File: src/rtl/branch_comparator_if.sv
// Operand, control and flag bundle for the RV32 branch comparator.
// Optional counter signals exist only when BRANCH_COMP_STATS_EN is defined.
interface branch_comparator_if #(
    parameter int n = 32
);
    logic [n-1:0] data1;
    logic [n-1:0] data2;
    logic         BrUn;
    logic [2:0]   funct3;
    logic         br_valid;
    logic         BrEq;
    logic         BrLT;
    logic         br_taken;
    logic         br_taken_q;
    logic         br_valid_q;
`ifdef BRANCH_COMP_STATS_EN
    logic [31:0]  taken_cnt;
    logic [31:0]  branch_cnt;

    modport master (
        output data1, data2, BrUn, funct3, br_valid,
        input  BrEq, BrLT, br_taken, br_taken_q, br_valid_q, taken_cnt, branch_cnt
    );
    modport slave (
        input  data1, data2, BrUn, funct3, br_valid,
        output BrEq, BrLT, br_taken, br_taken_q, br_valid_q, taken_cnt, branch_cnt
    );
`else
    modport master (
        output data1, data2, BrUn, funct3, br_valid,
        input  BrEq, BrLT, br_taken, br_taken_q, br_valid_q
    );
    modport slave (
        input  data1, data2, BrUn, funct3, br_valid,
        output BrEq, BrLT, br_taken, br_taken_q, br_valid_q
    );
`endif
endinterface

File: src/rtl/branch_comparator.sv
// RV32 execute-stage branch comparator: combinational eq/lt flags, funct3 decision,
// one-cycle registered copy. Define BRANCH_COMP_STATS_EN for branch/taken counters.
module branch_comparator #(
    parameter int n = 32
) (
    input logic               clk,
    input logic               rst,
    branch_comparator_if.slave bus
);
    typedef enum logic [2:0] {
        BEQ  = 3'b000,
        BNE  = 3'b001,
        BLT  = 3'b100,
        BGE  = 3'b101,
        BLTU = 3'b110,
        BGEU = 3'b111
    } branchOp_e;

    logic brEq;
    logic brLT;
    logic brTaken;

    always_comb begin
        brEq = (bus.data1 == bus.data2);
        // Signed order: differing sign bits decide alone; equal signs fall back to magnitude.
        if (bus.BrUn)
            brLT = (bus.data1 < bus.data2);
        else if (bus.data1[n-1] != bus.data2[n-1])
            brLT = bus.data1[n-1];
        else
            brLT = (bus.data1[n-2:0] < bus.data2[n-2:0]);
    end

    always_comb begin
        brTaken = 1'b0;
        if (bus.br_valid) begin
            case (branchOp_e'(bus.funct3))
                BEQ:         brTaken = brEq;
                BNE:         brTaken = !brEq;
                BLT, BLTU:   brTaken = brLT;
                BGE, BGEU:   brTaken = !brLT;
                default:     brTaken = 1'b0;
            endcase
        end
    end

    assign bus.BrEq     = brEq;
    assign bus.BrLT     = brLT;
    assign bus.br_taken = brTaken;

    always_ff @(posedge clk) begin
        if (rst) begin
            bus.br_taken_q <= 1'b0;
            bus.br_valid_q <= 1'b0;
        end else begin
            bus.br_taken_q <= brTaken;
            bus.br_valid_q <= bus.br_valid;
        end
    end

`ifdef BRANCH_COMP_STATS_EN
    always_ff @(posedge clk) begin
        if (rst) begin
            bus.branch_cnt <= '0;
            bus.taken_cnt  <= '0;
        end else if (bus.br_valid) begin
            bus.branch_cnt <= bus.branch_cnt + 32'd1;
            if (brTaken)
                bus.taken_cnt <= bus.taken_cnt + 32'd1;
        end
    end
`endif
endmodule

File: src/flat_wrapper.sv
// flat-port wrapper written by rule: the top's interface ports become plain ports
module branch_comparator_flat 
#(
    parameter int n = 32
)
  (clk, rst, bus_data1, bus_data2, bus_BrUn, bus_funct3, bus_br_valid, bus_BrEq, bus_BrLT, bus_br_taken, bus_br_taken_q, bus_br_valid_q);
  branch_comparator_if #(.n(n)) bus_i ();
  input logic clk;
  input logic rst;
  input wire logic [$bits(bus_i.data1)-1:0] bus_data1;
  input wire logic [$bits(bus_i.data2)-1:0] bus_data2;
  input wire logic [$bits(bus_i.BrUn)-1:0] bus_BrUn;
  input wire logic [$bits(bus_i.funct3)-1:0] bus_funct3;
  input wire logic [$bits(bus_i.br_valid)-1:0] bus_br_valid;
  output wire logic [$bits(bus_i.BrEq)-1:0] bus_BrEq;
  output wire logic [$bits(bus_i.BrLT)-1:0] bus_BrLT;
  output wire logic [$bits(bus_i.br_taken)-1:0] bus_br_taken;
  output wire logic [$bits(bus_i.br_taken_q)-1:0] bus_br_taken_q;
  output wire logic [$bits(bus_i.br_valid_q)-1:0] bus_br_valid_q;
  assign bus_i.data1 = bus_data1;
  assign bus_i.data2 = bus_data2;
  assign bus_i.BrUn = bus_BrUn;
  assign bus_i.funct3 = bus_funct3;
  assign bus_i.br_valid = bus_br_valid;
  assign bus_BrEq = bus_i.BrEq;
  assign bus_BrLT = bus_i.BrLT;
  assign bus_br_taken = bus_i.br_taken;
  assign bus_br_taken_q = bus_i.br_taken_q;
  assign bus_br_valid_q = bus_i.br_valid_q;
  branch_comparator #(.n(n)) u_core (.clk(clk), .rst(rst), .bus(bus_i));
endmodule
File: config.mk
export PLATFORM = asap7
export DESIGN_NAME = branch_comparator_flat
export DESIGN_NICKNAME = d
export VERILOG_FILES = /design/src/rtl/branch_comparator_if.sv /design/src/rtl/branch_comparator.sv /design/src/flat_wrapper.sv
export SDC_FILE = /design/constraint.sdc
export NUM_CORES = 1
export LEC_CHECK = 0
export BUFFER_PORTS_ARGS = -buffer_cell BUFx2_ASAP7_75t_R
export CORE_MARGIN = 1
export CORE_UTILIZATION = 50
export CORNER = WC
export DETAILED_ROUTE_END_ITERATION = 16
export GPL_ROUTABILITY_DRIVEN = 0
export PLACE_DENSITY = 0.94
export SYNTH_ARGS = -nofsm -noshare
export SYNTH_HDL_FRONTEND = slang
export SYNTH_SLANG_ARGS = --single-unit
File: constraint.sdc
# times in ps, capacitances in fF
create_clock -name clk -period 1465 [get_ports clk]
set_input_delay 293 -clock clk [delete_from_list [all_inputs] [get_ports clk]]
set_output_delay 293 -clock clk [all_outputs]
set_load 1 [all_outputs]
==> impl_metrics.py, run 1 <==
metrics = {
    "drt": {
        "avgViaCountPerCell": 6.28,
        "dr.pass1.iters": 3,
        "dr_wl_m4_um": 47,
        "wl_m3_um": 208,
        "wl_per_cell_um": 1.41,
        "wl_m2_um": 157,
        "drcViolationCount": 0,
        "finalWirelength_um": 454,
        "num_vias": 2028,
        "ant_nets": 0,
        "drt_iter0_drc": 19,
    },
    "synth": {
        "yosys.area.top_type": "XNOR2x2",
        "synthesis.nets": 271,
        "synth.yosys.warnings": 1,
        "avgSynthCellArea_sq_um": 0.108,
        "synth_top_area_share_pct": 20.7,
        "ys_top_cells_by_count": "38 x INVx1, 28 x XNOR2x2, 20 x MAJx2",
        "yosys-top-cells-area": "XNOR2x2 21%, MAJx2 12%, INVx1 7.7%",
        "ys_seq_area_share_pct": 2.69,
        "ys_ff_latch": 2,
        "synth.most_common_cell": "INVx1",
        "syn_area_sq_um": 21.7,
        "async_reset_ff_share_pct": 0,
        "synthCells": 200,
        "synth_cell_types": 33,
        "ys_dominant_reg_cell": "DFFHQNx1",
    },
    "global_routing": {
        "track_usage_pct": 7.69,
        "grt-ovfl-total": 0,
        "grt_max_degree": 7,
        "grt_pass1_vias": 2098,
        "grt_first_pass_wirelength_um": 778,
    },
    "timing": {
        "hold_viol_final": 0,
        "slew_viol_final": 0,
        "max_freq_mhz": 915,
        "maxSlewHeadroom_pct": 83.5,
        "grt_setup_unrepaired": "false",
        "period_minus_slack_ps": 1093,
        "worst_hold_slack_ps": 282,
        "worst_pin_slew_ps": 52.9,
        "setup_tns_ps": 0,
        "setup_violations": 0,
        "period_share_pct": 74.6,
    },
    "pwr": {
        "power_uw": 19.0,
        "power_density_mw_per_mm2": 670,
        "ir_drop_uv": 114,
        "p_leak_uw": 0.305,
    },
    "floorplanning": {
        "die_w_um": 8.58,
        "coreArea_sq_um": 42.3,
        "ios": 76,
        "fp.dieArea_sq_um": 73.7,
        "start_util_pct": 51.2,
        "row_count": 24,
        "die_h_um": 8.58,
    },
    "worst_setup_path": {
        "endpoint_kind": "primary output",
        "crit_required_ps": 1172,
        "critPathKind": "primary input to primary output",
        "cp.arrival_ps": 800,
        "crit_path_start_kind": "primary input",
        "path_max_fanout": 6,
    },
    "cts": {
        "cts_setup_buffers": 0,
        "cts-hold-fix-buffers": 0,
        "htreeDepth": 1,
        "ctsResizeCount": 0,
        "ctsLongestPathBuffers": 2,
        "cts_tree": "done",
        "cts.clk_slew.worst_paths_ps": 11,
        "root_buffer": "BUFx2",
        "cts.sinks": 2,
        "cts_made_buffers": 3,
    },
    "final_layout": {
        "nNetsFinal": 348,
        "syn2layout_area_growth_pct": 31.0,
        "n_antenna_cell": 0,
        "drive_gt1_share_pct": 63.3,
        "fin_area_sq_um": 28.4,
    },
    "placement": {
        "postPlaceCellArea_sq_um": 28.2,
        "place_hpwl_um": 429,
        "io_buffers": 75,
    },
    "flow_run": {
        "max_cap_viol_count": 0,
    },
    "outcome": {
        "status": "complete, no violations",
    },
    "hold_path": {
        "hp-class": "primary input to register",
    },
}
final timing paths:
path / startpoint / endpoint / slack [ps] / cells past startpoint
worst max-delay path: bus_data1[6] / bus_br_taken / 372 / 11
worst min-delay path: rst / u_core.bus.br_valid_q / 282 / 3
placed cells by master, fill, tap and decap left out, types with 2 or more instances in the layout:
master	count
BUFx2	78
INVx1	38
XNOR2x2	28
MAJx2	20
AND2x2	16
AO21x1	11
OA211x2	11
AND3x1	10
OR2x2	7
AND4x1	6
NAND2x1	6
AO221x1	5
AO22x1	4
OA21x2	4
XNOR2x1	3
NOR2x1	3
AOI21x1	3
OA31x2	3
OR3x1	3
AND5x1	2
AO32x1	2
DFFHQNx1	2
flip-flops by register name (all words and copies together) (netlist names):
signal                 count
u_core.bus.br_taken_q      1
u_core.bus.br_valid_q      1
per-layer routing:
metal / vias up / share of wire, % / global-route usage (%)
M1: 850 / - / -
M2: 1017 / 35 / 13.9
M3: 121 / 46 / 15.7
M4: 40 / 10 / 3.40
M5: 0 / 9.0 / 4.48
M6: 0 / 0 / 0
M7: - / 0 / 0
worst max-delay path: stages:
cell	delay, ps
BUFx2	36
XNOR2x1	35
AND3x2	31
OA211x2	52
OA31x2	42
OA211x2	48
OA211x2	49
OR5x1	92
AO31x2	38
OA211x2	51
BUFx2	32
final cells by class:
cell class | count | area [sq um]
clock buffers | 3 | 0.219
fillers | 255 | 14.0
inverters | 38 | 1.66
multi-input cells | 157 | 19.1
flip-flops and latches | 2 | 0.583
well taps | 48 | 1.40
repair buffers | 75 | 5.47
cells by family (layout without fill, tap and decap cells):
family	count (synthesis)	count (layout)	share of synthesized area, %
flip-flops	2	2	2.69
AND/OR/NAND/NOR	58	58	24.8
XOR/XNOR	31	31	23.1
adder cells (fa/ha/maj)	20	20	12.1
buffers and inverters	41	116	9.35
AO/OA/AOI/OAI	48	48	27.9
per-stage QoR:
stage | utilization (%) | setup slack [ps] | cells
6_report | 67.0 | 372 | 323
5_1_grt | 67.0 | 362 | 323
4_1_cts | 67.0 | 371 | 323
3_5_place_dp | 66.5 | 371 | 320
3_3_place_gp | 66.5 | 373 | 320
2_1_floorplan | - | 421 | 200
where the power goes:
group | internal, uW | leakage (uW) | switching, uW
registers | 1.36 | 0.00556 | 0.0183
clock network | 1.59 | 0.00283 | 0.682
logic | 9.04 | 0.296 | 6.02
total | 12.0 | 0.305 | 6.72
(Power assumes the default switching activity.)
==> run 2: changes to the inputs <==
CORE_UTILIZATION = 45   (was 50)
PLACE_DENSITY = 0.9   (was 0.94)
clock period = 980 ps   (was 1465 ps; I/O delays follow)
==> run 2 against run 1 <==
Net effect:
- hold slack got worse by 98 ps
- critical path depth unchanged
- non-clock buffer count unchanged
- sequential share of layout area about the same
- sequential power increased by 49%
- critical path type unchanged
- largest power group unchanged
==> impl_metrics.py, run 2 (same netlist as run 1, synthesis figures left out) <==
metrics = {
    "outcome": {
        "status": "complete, no violations",
    },
    "timing": {
        "worst_pin_slew_ps": 56.1,
        "period_share_pct": 92.4,
        "worst_hold_slack_ps": 184,
        "period_minus_slack_ps": 905,
        "grt_setup_unrepaired": "false",
        "hold_viol_final": 0,
        "maxSlewHeadroom_pct": 82.5,
        "setup_tns_ps": 0,
        "slew_viol_final": 0,
        "setup_violations": 0,
        "max_freq_mhz": 1100,
    },
    "floorplanning": {
        "fp.dieArea_sq_um": 79.9,
        "row_count": 25,
        "coreArea_sq_um": 46.7,
        "ios": 76,
        "die_w_um": 8.94,
        "start_util_pct": 46.4,
        "die_h_um": 8.94,
    },
    "final_layout": {
        "drive_gt1_share_pct": 63.3,
        "n_antenna_cell": 0,
        "final_common_cell": "BUFx2",
        "syn2layout_area_growth_pct": 31.3,
        "nNetsFinal": 348,
        "top_regs": "u_core.bus.br_taken_q (1), u_core.bus.br_valid_q (1)",
        "final_cell_mix": "78 x BUFx2, 38 x INVx1, 28 x XNOR2x2, 20 x MAJx2, 16 x AND2x2",
        "post-route-util_pct": 61.0,
        "fin_area_sq_um": 28.4,
    },
    "cts": {
        "cts_setup_buffers": 0,
        "cts-hold-fix-buffers": 0,
        "cts.sinks": 2,
        "ctsResizeCount": 0,
        "cts_tree": "done",
        "cts.clk_slew.worst_paths_ps": 11,
        "cts_made_buffers": 3,
        "htreeDepth": 1,
        "root_buffer": "BUFx2",
        "ctsLongestPathBuffers": 2,
    },
    "placement": {
        "place_hpwl_um": 435,
        "io_buffers": 75,
        "postPlaceCellArea_sq_um": 28.2,
    },
    "drt": {
        "finalWirelength_um": 465,
        "wl_per_cell_um": 1.43,
        "drcViolationCount": 0,
        "dr.pass1.iters": 2,
        "drt_iter0_drc": 18,
        "wl_m2_um": 153,
        "wl_m3_um": 218,
        "ant_nets": 0,
        "avgViaCountPerCell": 6.33,
        "num_vias": 2056,
        "dr_wl_m4_um": 60,
    },
    "worst_setup_path": {
        "endpoint_kind": "primary output",
        "path_max_fanout": 6,
        "critPathKind": "primary input to primary output",
        "crit_start": "bus_data1[6]",
        "crit_path_start_kind": "primary input",
        "crit_required_ps": 784,
        "cp.arrival_ps": 709,
        "crit_end": "bus_br_taken",
    },
    "flow_run": {
        "max_cap_viol_count": 0,
    },
    "pwr": {
        "power_density_mw_per_mm2": 999,
        "p_leak_uw": 0.305,
        "ir_drop_uv": 177,
        "power_uw": 28.4,
    },
    "hold_path": {
        "hp-class": "primary input to register",
    },
    "global_routing": {
        "track_usage_pct": 7.29,
        "grt_first_pass_wirelength_um": 772,
        "grt_max_degree": 7,
        "grt-ovfl-total": 0,
        "grt_pass1_vias": 2074,
    },
}
==> run 2: cell counts in the layout (fill, tap and decap cells not counted) <==
Identical to the previous run, type by type.
==> run 2: power by group <==
part / switching [uW] / total, uW / internal [uW]
logic: 9.04 / 22.8 / 13.5
clock network: 1.14 / 3.52 / 2.38
registers: 0.0276 / 2.06 / 2.03
==> run 2: per-layer routing <==
| metal | vias to the layer above | part of all wire [%] | track usage, % |
|---|---|---|---|
| M3 | 125 | 47 | 15.0 |
| M7 | - | 0 | 0 |
| M6 | 0 | 0 | 0 |
| M1 | 850 | - | - |
| M2 | 1047 | 33 | 13.7 |
| M4 | 34 | 13 | 3.67 |
| M5 | 0 | 7.1 | 3.13 |
==> run 2: how the worst min path moves through the flow <==
stage,startpoint,cells after the start,endpoint
finish,bus_br_valid,2,u_core.bus.br_valid_q
global route,bus_br_valid,2,u_core.bus.br_valid_q
CTS,bus_br_valid,2,u_core.bus.br_valid_q
detailed placement,bus_br_valid,2,u_core.bus.br_valid_q
global placement,bus_br_valid,2,u_core.bus.br_valid_q
floorplan,bus_br_valid,1,u_core.bus.br_valid_q
==> run 2: area by class of cell <==
type,count,area [sq um]
clock buffers,3,0.219
fillers,281,18.2
inverters,38,1.66
multi-input cells,157,19.1
flip-flops and latches,2,0.583
well taps,50,1.46
repair buffers,75,5.47
==> run 2: worst max-delay path, cell delays in order <==
cell	delay, ps
BUFx2	36
XNOR2x1	35
AND3x2	32
OA211x2	53
OA31x2	42
OA211x2	48
OA211x2	49
OR5x1	94
AO31x2	39
OA211x2	52
BUFx2	32
==> run 2: stage by stage <==
stage,worst slack [ps],instances
4_1_cts,73.5,325
5_1_grt,66.6,325
6_report,74.8,325
2_1_floorplan,130,200
3_5_place_dp,73.0,322
3_3_place_gp,81.8,322
==> run 3: changes to the inputs <==
BUFFER_PORTS_ARGS = default   (was -buffer_cell BUFx2_ASAP7_75t_R)
CORE_UTILIZATION = 50   (was 45)
CTS_BUF_LIST = BUFx4_ASAP7_75t_R BUFx8_ASAP7_75t_R BUFx16f_ASAP7_75t_R   (was default)
DONT_BUFFER_PORTS = 1   (was default)
PLACE_DENSITY = 0.81   (was 0.9)
==> run 3 against run 2 <==
Net effect:
- fmax rose by 8.7%
- combinational power down 27%
- clock-buffer cell count is the same
- cell count shrank 24%
- hold slack got worse by 44 ps
- non-clock buffer count shrank 75
- die area shrank 7.8%
- first-iteration DRC count fell by 17%
- critical path type unchanged
- critical endpoint unchanged
- highest routed layer unchanged
==> impl_metrics.py, run 3 (same netlist as run 1, synthesis figures left out) <==
metrics = {
    "cts": {
        "root_buffer": "BUFx4",
        "cts.clk_slew.worst_paths_ps": 14,
        "cts_tree": "done",
        "cts_made_buffers": 3,
        "ctsLongestPathBuffers": 2,
        "cts.sinks": 2,
        "cts-hold-fix-buffers": 0,
        "ctsResizeCount": 0,
        "htreeDepth": 1,
        "cts_setup_buffers": 0,
    },
    "worst_setup_path": {
        "path_max_fanout": 3,
        "cp.arrival_ps": 637,
        "crit_required_ps": 784,
        "critPathKind": "primary input to primary output",
        "crit_path_start_kind": "primary input",
        "endpoint_kind": "primary output",
    },
    "drt": {
        "ant_nets": 0,
        "wl_m2_um": 119,
        "dr.pass1.iters": 2,
        "avgViaCountPerCell": 6.93,
        "wl_per_cell_um": 1.67,
        "finalWirelength_um": 415,
        "drt_iter0_drc": 15,
        "drcViolationCount": 0,
        "dr_wl_m4_um": 55,
        "wl_m3_um": 183,
        "num_vias": 1718,
    },
    "global_routing": {
        "grt_pass1_vias": 1823,
        "grt_max_degree": 7,
        "grt-ovfl-total": 0,
        "track_usage_pct": 6.83,
        "grt_first_pass_wirelength_um": 673,
    },
    "placement": {
        "postPlaceCellArea_sq_um": 22.7,
        "place_hpwl_um": 390,
        "io_buffers": 0,
        "preCtsSetupSlack_ps": 147,
    },
    "pwr": {
        "ir_drop_uv": 188,
        "p_leak_uw": 0.233,
        "power_density_mw_per_mm2": 1040,
    },
    "floorplanning": {
        "fp.dieArea_sq_um": 73.7,
        "coreArea_sq_um": 42.3,
        "ios": 76,
        "die_h_um": 8.58,
        "die_w_um": 8.58,
        "start_util_pct": 51.2,
        "row_count": 24,
    },
    "timing": {
        "grt_setup_unrepaired": "false",
        "setup_tns_ps": 0,
        "max_freq_mhz": 1200,
        "slew_viol_final": 0,
        "setup_violations": 0,
        "postLayoutSetupSlackWorst_ps": 147,
        "worst_pin_slew_ps": 58.3,
        "hold_viol_final": 0,
        "maxSlewHeadroom_pct": 81.8,
        "worst_hold_slack_ps": 140,
        "period_minus_slack_ps": 833,
        "period_share_pct": 85.0,
    },
    "final_layout": {
        "nNetsFinal": 273,
        "drive_gt1_share_pct": 49.5,
        "final_common_cell": "INVx1",
        "multiInputGateArea_sq_um": 19.1,
        "regArea_sq_um": 0.583,
        "fin_area_sq_um": 23.0,
        "top_regs": "u_core.bus.br_taken_q (1), u_core.bus.br_valid_q (1)",
        "syn2layout_area_growth_pct": 6.19,
        "nFillCells": 253,
        "n_antenna_cell": 0,
        "final_cell_mix": "38 x INVx1, 28 x XNOR2x2, 20 x MAJx2, 16 x AND2x2",
    },
    "outcome": {
        "status": "complete, no violations",
    },
    "flow_run": {
        "max_cap_viol_count": 0,
    },
    "hold_path": {
        "hp-class": "primary input to register",
    },
}
run 3: cell type report:
cell class | count | area share (%)
Tap cell | 48 | 6.08
Multi-Input combinational cell | 157 | 82.8
Sequential cell | 2 | 2.53
Inverter | 38 | 7.22
Clock buffer | 3 | 1.33
run 3: power breakdown:
| group | switching [uW] | internal (uW) | total [uW] |
|---|---|---|---|
| clock network | 1.06 | 4.25 | 5.31 |
| logic | 5.88 | 10.6 | 16.7 |
| registers | 0.0258 | 2.02 | 2.05 |
run 3: stage by stage:
step / utilization [%] / total power, uW / instances
final: 54.3 / 24.0 / 248
after global routing: 54.3 / 25.0 / 248
after CTS: 54.3 / 24.2 / 248
after detailed placement: 53.6 / 18.8 / 245
after global placement: 53.6 / 18.7 / 245
after floorplan: - / 18.1 / 200
run 3: routing by layer:
layer	global-route usage, %	share of wire [%]	vias up
M1	-	-	699
M2	10.5	29	848
M3	13.5	44	121
M4	3.95	13	50
M5	5.86	14	0
M6	0	0	0
M7	0	0	-
run 3: worst paths after layout:
kind	start	end	slack, ps	cells past startpoint
setup / recovery	bus_data2[12]	bus_br_taken	147	9
hold / removal	bus_br_valid	u_core.bus.br_valid_q	140	1
run 3: critical path, cell delays in order:
cell and delay, ps:
INVx1 8, OA211x2 52, AO21x1 34, OA211x2 54, OR4x1 58, OA211x2 49
OR5x1 92, AO31x2 39, OA211x2 55
